**config.mk**
```make
export PLATFORM = ihp-sg13g2
export DESIGN_NAME = axil_mtimer
export DESIGN_NICKNAME = d
export VERILOG_FILES = /design/src/rtl/axil_mtimer.sv
export SDC_FILE = /design/constraint.sdc
export NUM_CORES = 1
export LEC_CHECK = 0
export ABC_AREA = 0
export BUFFER_PORTS_ARGS = -buffer_cell sg13g2_buf_4
export CAP_MARGIN = 10
export CORE_AREA = 35 35 236 239
export CTS_CLUSTER_SIZE = 6
export DETAILED_ROUTE_END_ITERATION = 8
export DIE_AREA = 0 0 271 274
export PLACE_DENSITY_LB_ADDON = 0.12
export SLEW_MARGIN = 20
export SYNTH_ARGS = -nofsm -noshare
export SYNTH_HDL_FRONTEND = slang
export SYNTH_SLANG_ARGS = --single-unit
```
**constraint.sdc**
```tcl
create_clock -name clk -period 5.1 [get_ports clk]
set_input_delay 0.765 -clock clk [delete_from_list [all_inputs] [get_ports clk]]
set_output_delay 0.765 -clock clk [all_outputs]
set_load 0.03 [all_outputs]
```
**src/rtl/axil_mtimer.sv**
```systemverilog
// axil_mtimer: AXI4-Lite machine timer (free-running 64-bit MTIME, 64-bit MTIMECMP,
// level interrupt when MTIME >= MTIMECMP while enabled).
//
// Ports
//   clk, rst          clock, synchronous active-high reset
//   s_axil_aw*/w*/b*  write channel; AW and W are accepted independently and held
//   s_axil_ar*/r*     read channel; one outstanding read
//   irq               registered timer interrupt
//
// Register map (addr[4:2]):
//   0 MTIME_LO, 1 MTIME_HI, 2 MTIMECMP_LO, 3 MTIMECMP_HI, 4 CTRL (bit0 EN); 5-7 SLVERR.
module axil_mtimer #(
    parameter int ADDR_WIDTH = 8,
    parameter int DATA_WIDTH = 32,
    parameter int STRB_WIDTH = 4,
    parameter int PRESCALE   = 1
) (
    input  logic                  clk,
    input  logic                  rst,
    input  logic [ADDR_WIDTH-1:0] s_axil_awaddr,
    input  logic [2:0]            s_axil_awprot,
    input  logic                  s_axil_awvalid,
    output logic                  s_axil_awready,
    input  logic [DATA_WIDTH-1:0] s_axil_wdata,
    input  logic [STRB_WIDTH-1:0] s_axil_wstrb,
    input  logic                  s_axil_wvalid,
    output logic                  s_axil_wready,
    output logic [1:0]            s_axil_bresp,
    output logic                  s_axil_bvalid,
    input  logic                  s_axil_bready,
    input  logic [ADDR_WIDTH-1:0] s_axil_araddr,
    input  logic [2:0]            s_axil_arprot,
    input  logic                  s_axil_arvalid,
    output logic                  s_axil_arready,
    output logic [DATA_WIDTH-1:0] s_axil_rdata,
    output logic [1:0]            s_axil_rresp,
    output logic                  s_axil_rvalid,
    input  logic                  s_axil_rready,
    output logic                  irq
);
    localparam int PW = (PRESCALE > 1) ? $clog2(PRESCALE) : 1;
    localparam logic [PW-1:0] PMAX = PW'(PRESCALE - 1);

    logic [63:0]           mtime;
    logic [63:0]           mtimecmp;
    logic                  en;
    logic [PW-1:0]         pcnt;
    logic [31:0]           shadow;

    logic                  aw_held;
    logic                  w_held;
    logic [2:0]            aw_idx;
    logic [DATA_WIDTH-1:0] w_data;
    logic [STRB_WIDTH-1:0] w_strb;

    logic                  commit;
    logic                  wr_mt_lo, wr_mt_hi, wr_cmp_lo, wr_cmp_hi, wr_ctrl;
    logic                  tick;
    logic                  unused_ok;

    // Bytes with a set strobe take new data, the rest keep the old value.
    function automatic logic [31:0] merge(input logic [31:0] old, input logic [31:0] nw,
                                          input logic [3:0] be);
        logic [31:0] r;
        r = old;
        for (int b = 0; b < 4; b++)
            if (be[b]) r[8*b +: 8] = nw[8*b +: 8];
        return r;
    endfunction

    // A write commits only once both halves are held and the previous response is gone.
    assign commit    = aw_held && w_held && !s_axil_bvalid;
    assign wr_mt_lo  = commit && (aw_idx == 3'd0);
    assign wr_mt_hi  = commit && (aw_idx == 3'd1);
    assign wr_cmp_lo = commit && (aw_idx == 3'd2);
    assign wr_cmp_hi = commit && (aw_idx == 3'd3);
    assign wr_ctrl   = commit && (aw_idx == 3'd4);
    assign tick      = en && (pcnt == PMAX);

    assign s_axil_awready = !aw_held;
    assign s_axil_wready  = !w_held;
    assign s_axil_arready = !s_axil_rvalid;

    assign unused_ok = ^{s_axil_awprot, s_axil_arprot, s_axil_awaddr, s_axil_araddr};

    always_ff @(posedge clk) begin
        if (rst) begin
            mtime         <= '0;
            mtimecmp      <= '1;
            en            <= 1'b1;
            pcnt          <= '0;
            shadow        <= '0;
            irq           <= 1'b0;
            aw_held       <= 1'b0;
            w_held        <= 1'b0;
            aw_idx        <= '0;
            w_data        <= '0;
            w_strb        <= '0;
            s_axil_bvalid <= 1'b0;
            s_axil_bresp  <= 2'b00;
            s_axil_rvalid <= 1'b0;
            s_axil_rresp  <= 2'b00;
            s_axil_rdata  <= '0;
        end else begin
            // write channel capture / commit / response
            if (s_axil_awvalid && !aw_held) begin
                aw_held <= 1'b1;
                aw_idx  <= s_axil_awaddr[4:2];
            end
            if (s_axil_wvalid && !w_held) begin
                w_held <= 1'b1;
                w_data <= s_axil_wdata;
                w_strb <= s_axil_wstrb;
            end
            if (commit) begin
                aw_held       <= 1'b0;
                w_held        <= 1'b0;
                s_axil_bvalid <= 1'b1;
                s_axil_bresp  <= (aw_idx > 3'd4) ? 2'b10 : 2'b00;
            end else if (s_axil_bvalid && s_axil_bready) begin
                s_axil_bvalid <= 1'b0;
            end

            // MTIME: a write overrides the increment and restarts the prescaler;
            // unwritten bytes keep the pre-increment value.
            if (wr_mt_lo || wr_mt_hi) begin
                mtime <= {wr_mt_hi ? merge(mtime[63:32], w_data, w_strb) : mtime[63:32],
                          wr_mt_lo ? merge(mtime[31:0],  w_data, w_strb) : mtime[31:0]};
                pcnt  <= '0;
            end else if (en) begin
                if (tick) begin
                    pcnt  <= '0;
                    mtime <= mtime + 64'd1;
                end else begin
                    pcnt <= pcnt + PW'(1);
                end
            end

            if (wr_cmp_lo) mtimecmp[31:0]  <= merge(mtimecmp[31:0],  w_data, w_strb);
            if (wr_cmp_hi) mtimecmp[63:32] <= merge(mtimecmp[63:32], w_data, w_strb);
            if (wr_ctrl && w_strb[0]) en <= w_data[0];

            irq <= en && (mtime >= mtimecmp);

            // read channel; reading MTIME_LO snapshots the upper half for an atomic 64-bit read
            if (s_axil_arvalid && !s_axil_rvalid) begin
                s_axil_rvalid <= 1'b1;
                s_axil_rresp  <= 2'b00;
                case (s_axil_araddr[4:2])
                    3'd0: begin
                        s_axil_rdata <= mtime[31:0];
                        shadow       <= mtime[63:32];
                    end
                    3'd1:    s_axil_rdata <= shadow;
                    3'd2:    s_axil_rdata <= mtimecmp[31:0];
                    3'd3:    s_axil_rdata <= mtimecmp[63:32];
                    3'd4:    s_axil_rdata <= {31'd0, en};
                    default: begin
                        s_axil_rdata <= '0;
                        s_axil_rresp <= 2'b10;
                    end
                endcase
            end else if (s_axil_rvalid && s_axil_rready) begin
                s_axil_rvalid <= 1'b0;
            end
        end
    end
endmodule

```
==> results of run 1 <==
==> worst register-to-register path, stage delays in order (launching register included) <==
cell and delay, ns:
dfrbpq_1 0.24, nand3_1 0.39, or4_1 0.42, or4_1 0.39, nor3_2 0.29, nand4_1 0.30, nor3_1 0.13, nor2_1 0.06
a21oi_1 0.06
==> cells in the mapped netlist, types with 6 or more instances <==
library cell  number
a21o_1            23
a21oi_1          143
a221oi_1          38
a22oi_1           55
and2_1            35
and3_1            12
and4_1             8
buf_1            149
buf_2             16
buf_8             10
dfrbpq_1         240
inv_1             57
mux2_1            12
mux4_1             6
nand2_1          291
nand2b_1         135
nand3_1           89
nand4_1           24
nor2_1           141
nor2b_1           32
nor3_1            65
nor4_1            18
o21ai_1          142
or4_1              6
xnor2_1           13
xor2_1             9
==> layer usage <==
layer	part of all wire [%]	global-route usage, %
Metal3	43	16.4
Metal4	7.3	0.665
Metal5	0.082	0
Metal2	49	25.3
==> stage by stage <==
stage          cell area [um2]  total power (W)  setup WS (ns)
2_1_floorplan            27600          0.00275           3.18
3_3_place_gp             28300          0.00286           2.70
3_5_place_dp             28300          0.00286           2.68
4_1_cts                  30400          0.00472           2.80
5_1_grt                  30400          0.00483           2.60
6_report                 30400          0.00473           2.71
==> cells in the final DEF, fill, tap and decap left out, drive strengths merged, types with 13 or more instances in the layout <==
master	instances
o21ai	142
a21oi	144
and2	35
nand2	291
nand4	24
nor4	20
nand3	89
a21o	23
dfrbpq	240
a22oi	55
nand2b	135
inv	57
tiehi	240
nor2b	32
nor3	69
buf	272
xnor2	13
a221oi	38
nor2	142
==> cell families (layout without fill, tap and decap cells) <==
kind of cell | count (synthesis) | after routing | share of synthesized area (%)
buffers and inverters | 237 | 329 | 7.13
other | 2 | 242 | 0.0561
DFF | 240 | 240 | 45.5
and+or+nand+nor | 875 | 875 | 28.8
AOI/OAI and AO/OA | 402 | 402 | 15.6
xor gates and xnor gates | 22 | 22 | 1.23
muxes | 18 | 18 | 1.73
==> area by class of cell <==
class / count / area, um2
Tie cell: 242 / 1760
Clock buffer: 49 / 2030
Multi-Input combinational cell: 1317 / 12300
Sequential cell: 240 / 11800
Inverter: 57 / 310
Timing Repair Buffer: 223 / 2260
Fill cell: 1837 / 9840
==> flip-flops by register name (all words and copies together), names as in the netlist, 3 cells and up <==
| name | flops |
|---|---|
| mtime | 64 |
| mtimecmp | 64 |
| s_axil_rdata | 32 |
| shadow | 32 |
| w_data | 32 |
| w_strb | 4 |
| aw_idx | 3 |
==> power groups by stage <==
stage          combinational (W)  sequential, W  clock, W
2_1_floorplan           0.000166        0.00259         0
3_5_place_dp            0.000268        0.00260         0
3_3_place_gp            0.000262        0.00260         0
6_report                0.000275        0.00258   0.00188
5_1_grt                 0.000302        0.00258   0.00194
4_1_cts                 0.000270        0.00258   0.00188
==> path summary, 6_finish.rpt <==
kind	start	endpoint	slack [ns]	cells after the start
worst max-delay path	mtime[1]	mtime[56]	2.71	8
worst min-delay path	pcnt	pcnt	0.29	1
worst max register to register	mtime[1]	mtime[56]	2.71	8
worst min register to register	pcnt	pcnt	0.29	1
==> results.md, run 1 <==
* Run status: completed
* WP buf/inv at 0
* Metal4 WL at ~4500 um
* Gates resized, CTS repair at 0
* Total die area at 74,300 um2
* Critical Path End Type: register
* Register area share after synthesis at a little under half
* Leak Pwr at 789 nW
* Metal2 Wirelength at 30,000 um
* CP required at around 5.3 ns
* Die Ht at 274 um
* Synth cell types at 36
* Post-DP HPWL at 47,500 um
* Critical Path Most Common Cell: or4_1
* Internal at 0.00390 W
* Delay-heaviest family, CP: simple AND/OR/NAND/NOR gates
* Comb pwr share at 5.8%
* Syn_area_per_cell at 14.4 um2
* Clock slew at reported path FFs at 0.02 ns
* Die width at 271 um
* Hold_buf cts at 0
* Total gr overflow at 0
* Net Sw Power at around 0.00083 W
* Tcrit/Tclk final at ~47%
* Drt total wl at 61,100 um
* Cells after Synth at 1,796
* Skew-Pair Late Insertion Delay at 0.31 ns
* Max_slew headroom at 67.0%
* Vias in the first global route at 12,900
* Synth warn at 1
* Clock period minus worst slack at around 2.4 ns
* Peak supply drop at 0.00537 V
* Buffers on Ports at 88
* Startpoint Class: register
* CTS Root Cell: buf_8
* Diodes inserted at 0
* Routed length on Metal3 at 26,600 um
* H-tree Lvls at 3
* GRT Overall Usage at approximately a tenth
* FMAX at 418 MHz
* Routed vias at 13,600
* Seq cells post-synth at 240
* CTS tree: built
* Synth top area share at 45.5%
* Clock Path Buffers at 3
* Top area cells in the synthesized netlist: dfrbpq_1 (45%), nand2_1 (8.2%), a21oi_1 (5.0%), o21ai_1 (5.0%), nand2b_1 (4.7%)
* DR iter-0 viols at 960
* Antenna violations before repair at 0
* Std-Cell Rows at 53
* Worst hold path type: reg -> reg
* Fin Clk Skew at 0.0135 ns
* Final core occ at 75.5%
* Final slew viol count at 0
* RSZ-0062 raised after global routing: no
* Final hold vios at 0
* I/O pins at between 100 and 150
* Max-cap violation count at 0
* Pwr/cell area at 156 nW/um2
* Final std cells w/o fill at 2,128
* Final net count at 2,195
* First-pass GRT wire length at 91,300 um
* Final GP Congestion at 0.522
* Predominant post-synthesis flop cell: dfrbpq_1
* CTS Buf Count at a little under 50
* Via density per instance at approximately 6.4
* Sequential Power Share at 54.5%
* Post-DR wirelength/cell at 28.7 um
* Setup repair bufs after CTS at 0
* Mapped Area at 25,900 um2
* Placed Cells at 2,079
* Final hold slack at 0.295 ns
* Area leader, netlist: dfrbpq_1
* Core area at approximately 40,000 um2
* Critical-path top delay cell: or4_1
* Worst-path cell chain: nand3_1, or4_1, or4_1, nor3_2, nand4_1, nor3_1, nor2_1, a21oi_1
* Crit-path max cell delay at 0.42 ns
* Setup_tns at 0 ns
* Initial DRT Pass Iterations at 5
* Antenna Violating Nets Remaining at 0
* Share of post-route cells with drive strength above 1 at a little under 7%
* Max-fanout violation count at 0
* Critical path data arrival time at 2.57 ns
* Area delta synth->final at 17.4%
* CP Max Fanout at 8
* Setup CP Type: reg -> reg
* Clock share of power at roughly two fifths
* Tapcells at 0
* Pin count of the biggest net entering global routing at 9
* Initial Utilization at approximately 64%
* Worst-Margin Slew at 0.827 ns
* Sw frac at 17.6%
* Residual DRC at 0
* Sink Count at 240
* Finish-stage setup viols at 0
Power figures use the tool's default switching activity.
==> run 2: changes to the inputs <==
CORE_AREA = 35 35 242 245   (was 35 35 236 239)
DIE_AREA = 0 0 277 280   (was 0 0 271 274)
clock period = 2.5 ns   (was 5.1 ns; I/O delays follow)
==> results.md, run 2 (synthesized netlist as in run 1, its figures left out) <==
* Run status: completed
* Sequential Power Share at 54.6% (about the same)
* Clock share of power at 39.6% (about the same)
* Antenna violations before repair at 0 (unchanged)
* Worst reg2reg path startpoint: mtime[4]
* Peak supply drop at 0.00497 V (-7.5%)
* CP required at 2.66 ns (-2.62 ns)
* CTS Buf Count at 49 (unchanged)
* Std-Cell Rows at 54 (+1.9%)
* Worst-Margin Slew at 0.610 ns (-0.217 ns)
* Gates resized, CTS repair at 0 (unchanged)
* DR iter-0 viols at 900 (-6.3%)
* Sink Count at 240 (unchanged)
* GRT Overall Usage at 10.3% (-0.045 points)
* RSZ-0062 raised after global routing: no
* Commonest non-fill, non-tap cells in the layout: nand2_1 (291), dfrbpq_1 (240), tiehi (240)
* Core area at 42,200 um2 (+5.1%)
* FMAX at 479 MHz (+14%)
* Final hold vios at 0 (unchanged)
* Top flop regs: mtime x64, mtimecmp x64
* Final GP Congestion at 0.512 (-1.9%)
* Fin Clk Skew at 0.0112 ns (-0.00230 ns)
* Pin count of the biggest net entering global routing at 9 (unchanged)
* Via density per instance at 6.31 (-1.1%)
* Max-fanout violation count at 0 (unchanged)
* Critical path data arrival time at 2.25 ns (-0.32 ns)
* FF-to-FF setup slack at 0.41 ns (-2.30 ns)
* Buffers on Ports at 88 (unchanged)
* Pwr/cell area at 316 nW/um2 (+100%)
* Commonest non-fill, non-tap cell in the layout: nand2_1
* CTS Root Cell: buf_8
* Clock period minus worst slack at 2.09 ns (-0.301 ns)
* Worst hold path type: in -> reg
* Post-DP HPWL at 48,600 um (+2.3%)
* Max_slew headroom at 75.7% (+8.6 points)
* Internal at 0.00795 W (+100%)
* Metal2 Wirelength at 29,800 um (-0.87%)
* Crit path from: mtime[4]
* Tapcells at 0 (unchanged)
* CP endpoint: mtime[38]
* Die Ht at 280 um (+2.2%)
* Setup repair bufs after CTS at 0 (unchanged)
* Comb pwr share at 5.9% (about the same)
* Area occupied by multi-input gates at 12,300 um2 (unchanged)
* Startpoint Class: register
* Hold_buf cts at 0 (unchanged)
* Post-DR wirelength/cell at 28.9 um (+0.79%)
* DP Area at 28,500 um2 (+0.49%)
* H-tree Lvls at 3 (unchanged)
* Crit-path max cell delay at 0.36 ns (-0.06 ns)
* Net Sw Power at 0.00169 W (+100%)
* Antenna Violating Nets Remaining at 0 (unchanged)
* Diodes inserted at 0 (unchanged)
* Skew-Pair Late Insertion Delay at 0.31 ns (about the same)
* Initial DRT Pass Iterations at 5 (unchanged)
* Finish-stage setup viols at 0 (unchanged)
* CP Max Fanout at 8 (unchanged)
* Reg-to-reg critical path endpoint: mtime[38]
* First-pass GRT wire length at 93,700 um (+2.6%)
* Clock Path Buffers at 3 (unchanged)
* Total gr overflow at 0 (unchanged)
* Hold_sp: s_axil_wdata[24]
* Fin area at 30,500 um2 (+0.46%)
* Routed vias at 13,500 (-0.27%)
* Final net count at 2,212 (+0.77%)
* Clock slew at reported path FFs at 0.02 ns (about the same)
* Initial Utilization at 61.3% (-3.1 points)
* Critical Path End Type: register
* Setup_tns at 0 ns (unchanged)
* Share of post-route cells with drive strength above 1 at 7.18% (+0.37 points)
* CTS tree: built
* Residual DRC at 0 (unchanged)
* Critical Path Most Common Cell: nor3_1
* Metal4 WL at 4200 um (-5.7%)
* Drt total wl at 62,100 um (+1.6%)
* Die width at 277 um (+2.2%)
* Leak Pwr at 893 nW (+13%)
* Final slew viol count at 0 (unchanged)
* Total die area at 77,600 um2 (+4.5%)
* Critical-path top delay cell: nor3_1
* Vias in the first global route at 13,100 (+1.4%)
* Max-cap violation count at 0 (unchanged)
* Setup CP Type: reg -> reg
* Fill cell count at 2,079 (+13%)
* Area delta synth->final at 17.9%
* FF+latch area at 11,800 um2 (unchanged)
* I/O pins at 107 (unchanged)
* Tcrit/Tclk final at 83.6% (+37 points)
* Sw frac at 17.6% (-0.038 points)
* FF-to-FF path depth at 9 (+1)
* Worst-path cell chain: nand3_1, nor3_1, nand4_1, buf_1, nor3_1, nand2_1, nand3b_1, o21ai_1, nor4_1
* Routed length on Metal3 at 28,000 um (+5.3%)
==> run 2: cell types whose count changed in the layout (fill, tap and decap cells not counted) <==
cell and change:
buf_1 +8, buf_2 +9
==> run 2: critical path, delay by kind of cell, from the launching register on <==
| kind | cells | cell delay (ns) |
|---|---|---|
| AOI/OAI and AO/OA | 1 | 0.06 |
| and+or+nand+nor | 7 | 1.42 |
| DFF | 1 | 0.24 |
| buffers and inverters | 1 | 0.22 |
==> run 2: power by group through the flow <==
stage	registers, W	clock network [W]	logic, W
after global routing	0.00527	0.00395	0.000624
after floorplan	0.00528	0	0.000339
final	0.00526	0.00382	0.000565
after CTS	0.00526	0.00382	0.000556
after detailed placement	0.00530	0	0.000552
after global placement	0.00530	0	0.000541
==> run 2: layout make-up <==
cell class | instances | area share [%]
Multi-Input combinational cell | 1317 | 40.2
Inverter | 57 | 1.02
Tie cell | 242 | 5.76
Clock buffer | 49 | 6.65
Timing Repair Buffer | 240 | 7.86
Sequential cell | 240 | 38.6
==> run 2: worst min path at each step <==
stage          slack (ns)    endpoint  cells past startpoint
2_1_floorplan        0.27        pcnt                      1
3_3_place_gp         0.28        pcnt                      1
3_5_place_dp         0.29        pcnt                      1
4_1_cts              0.21  w_data[24]                      3
5_1_grt              0.20  w_data[22]                      3
6_report             0.24  w_data[24]                      3
==> run 2: per-stage QoR <==
step / setup WS, ns / total power, W / hold slack (ns) / utilization [%] / std cells
CTS: 0.448 / 0.00964 / 0.211 / 72.2 / 2145
global route: 0.207 / 0.00985 / 0.202 / 72.2 / 2145
detailed placement: 0.458 / 0.00585 / 0.286 / 67.4 / 2096
finish: 0.410 / 0.00965 / 0.236 / 72.2 / 2145
floorplan: 0.788 / 0.00562 / 0.271 / - / 2036
global placement: 0.502 / 0.00584 / 0.282 / 67.4 / 2096
==> run 2: metal layers <==
layer	global-route usage (%)	vias to the layer above	share of wire (%)
Metal5	0	-	0.19
Metal4	0.626	15	6.8
Metal3	16.8	610	45
Metal2	24.8	6120	48
Metal1	-	6787	-
==> run 3: changes to the inputs <==
CORE_AREA = 35 35 253 256   (was 35 35 242 245)
DIE_AREA = 0 0 288 291   (was 0 0 277 280)
clock period = 1.75 ns   (was 2.5 ns; I/O delays follow)
==> results.md, run 3 (synthesized netlist as in run 1, its figures left out) <==
* Drt total wl at 65,100 um (+4.9%)
* DP Area at 29,500 um2 (+3.6%)
* DR iter-0 viols at 826 (-8.2%)
* Top flop regs: mtime x64, mtimecmp x64
* CTS Root Cell: buf_8
* Sink Count at 240 (unchanged)
* Pwr/cell area at 434 nW/um2 (+37%)
* Setup_tns at -0.0266 ns (-0.0266 ns)
* Worst hold path type: in -> reg
* Max_slew headroom at 84.1% (+8.4 points)
* Placed Cells at 2,210 (+5.4%)
* Final worst slack at -0.0151 ns (-0.425 ns)
* Commonest non-fill, non-tap cell in the layout: nand2_1
* Critical path data arrival time at 1.94 ns (-0.31 ns)
* Setup CP Type: reg -> reg
* Final hold vios at 0 (unchanged)
* Die width at 288 um (+4.0%)
* Buffers on Ports at 88 (unchanged)
* GRT Overall Usage at 9.85% (-0.47 points)
* Peak supply drop at 0.0255 V (+410%)
* Tcrit/Tclk final at 101% (+17 points)
* Share of post-route cells with drive strength above 1 at 10.1% (+2.9 points)
* Total gr overflow at 0 (unchanged)
* Startpoint Class: register
* Area delta synth->final at 23.5%
* Crit-path max cell delay at 0.28 ns (-0.08 ns)
* FMAX at 567 MHz (+18%)
* Final total power at 0.0139 W (+44%)
* Max-cap violation count at 0 (unchanged)
* Max-fanout violation count at 0 (unchanged)
* CTS tree: built
* Run status: finished with violations
* CP endpoint: mtime[56]
* Leak Pwr at 1110 nW (+24%)
* Crit path from: mtime[6]
* Failing checks: setup timing
* Worst-Margin Slew at 0.399 ns (-0.211 ns)
* Antenna violations before repair at 0 (unchanged)
* Post-DR wirelength/cell at 28.5 um (-1.4%)
* Fill cell count at 2,397 (+15%)
* Critical Path End Type: register
* Vias in the first global route at 13,700 (+4.8%)
* Antenna Violating Nets Remaining at 0 (unchanged)
* Finish-stage setup viols at 2 (+2)
* Final GP Congestion at 0.515 (+0.51%)
* Routed vias at 14,100 (+4.0%)
* Commonest non-fill, non-tap cells in the layout: nand2_1 (288), tiehi (240), dfrbpq_1 (235)
* Clock period minus worst slack at 1.77 ns (-0.325 ns)
* Final slew viol count at 0 (unchanged)
* Reg-to-reg critical path endpoint: mtime[56]
* Std-Cell Rows at 57 (+5.6%)
* Core area at 47,000 um2 (+11%)
* Initial DRT Pass Iterations at 5 (unchanged)
* Worst-path cell chain: inv_1, or4_1, or4_1, buf_4, buf_8, nor3_2, nand4_1, buf_2, nor3_2, nor2_1, a21oi_1
* Hold_buf cts at 0 (unchanged)
* H-tree Lvls at 3 (unchanged)
* Fin area at 31,900 um2 (+4.7%)
* I/O pins at 107 (unchanged)
* CTS Buf Count at 49 (unchanged)
* Clock slew at reported path FFs at 0.02 ns (about the same)
* Diodes inserted at 0 (unchanged)
* Initial Utilization at 55.1% (-6.2 points)
* Worst reg2reg path startpoint: mtime[6]
* Final hold slack at 0.123 ns (-0.113 ns)
* Via density per instance at 6.16 (-2.3%)
* RSZ-0062 raised after global routing: yes
* Critical-path top delay cell: or4_1
* WP buf/inv at 4 (+3)
* Residual DRC at 0 (unchanged)
* CP Max Fanout at 5 (-3)
* First-pass GRT wire length at 97,600 um (+4.1%)
* CP required at 1.92 ns (-0.74 ns)
* Delay-heaviest family, CP: simple AND/OR/NAND/NOR gates
* Fin Clk Skew at 0.0126 ns (+0.00138 ns)
* FF-to-FF path depth at 11 (+2)
* Skew-Pair Late Insertion Delay at 0.31 ns (about the same)
* Post-DP HPWL at 51,500 um (+5.9%)
* Final std cells w/o fill at 2,283 (+6.4%)
* Total die area at 83,800 um2 (+8.1%)
* FF+latch area at 11,800 um2 (about the same)
* Clock Path Buffers at 3 (unchanged)
* Final net count at 2,350 (+6.2%)
* Levels on crit path at 11 (+2)
* Tapcells at 0 (unchanged)
* Die Ht at 291 um (+3.9%)
* FF-to-FF setup slack at -0.02 ns (-0.43 ns)
* Pin count of the biggest net entering global routing at 9 (unchanged)
* Area occupied by multi-input gates at 12,400 um2 (+0.99%)
## run 3: changes by cell type in the layout (fill, tap and decap cells not counted), moves of 7 or more
cell,change
buf_1,+89
buf_2,+28
buf_8,+12
buf_4,+9
nor3_1,-7
nor3_2,+7
## run 3: layer usage
metal   vias to the layer above  wire, um  GRT usage [%]  share of wire, %
Metal3                      598     29400           16.2                45
Metal4                       15      4180          0.398               6.4
Metal5                        -        94              0              0.14
Metal2                     6409     31400           23.6                48
Metal1                     7050         -              -                 -
## run 3: worst min path at each step
stage | startpoint | depth (start not counted) | to | slack [ns]
final | s_axil_wdata[29] | 3 | w_data[29] | 0.12
after global routing | s_axil_wdata[12] | 3 | w_data[12] | 0.09
after CTS | s_axil_wdata[28] | 3 | w_data[28] | 0.10
after detailed placement | shadow[9] | 2 | shadow[9] | 0.29
after global placement | pcnt | 1 | pcnt | 0.28
after floorplan | pcnt | 1 | pcnt | 0.27
## run 3: final cells by class
type                       count  share of cell area [%]
multi-input combinational   1317                    38.7
sequential                   240                    36.8
timing repair buffer         378                    11.6
clock buffer                  49                    6.34
tie                          242                    5.50
inverter                      57                   0.971
## run 3: through the flow
stage	util (%)	worst slack (ns)
after floorplan	-	0.0385
after global placement	62.8	-0.00896
after detailed placement	62.8	-0.0296
after CTS	67.3	-0.0190
after global routing	68.0	-0.0836
final	68.0	-0.0151
## run 3: timing repair
action                                  in CTS  in global routing
setup buffers                                7                 18
pin swaps                                   11                 32
endpoints found under the setup margin      12                 52
gates resized for setup                      5                 40
## run 3: worst min-delay path, cell delays in order
cell,delay (ns)
buf_4,0.06
nand2_1,0.03
a21oi_1,0.05
## run 3: where the power goes
group	internal [W]	switching, W	total, W
Clock	0.00368	0.00179	0.00547
Sequential	0.00740	0.000101	0.00750
Combinational	0.000326	0.000561	0.000888
Total	0.0114	0.00245	0.0139
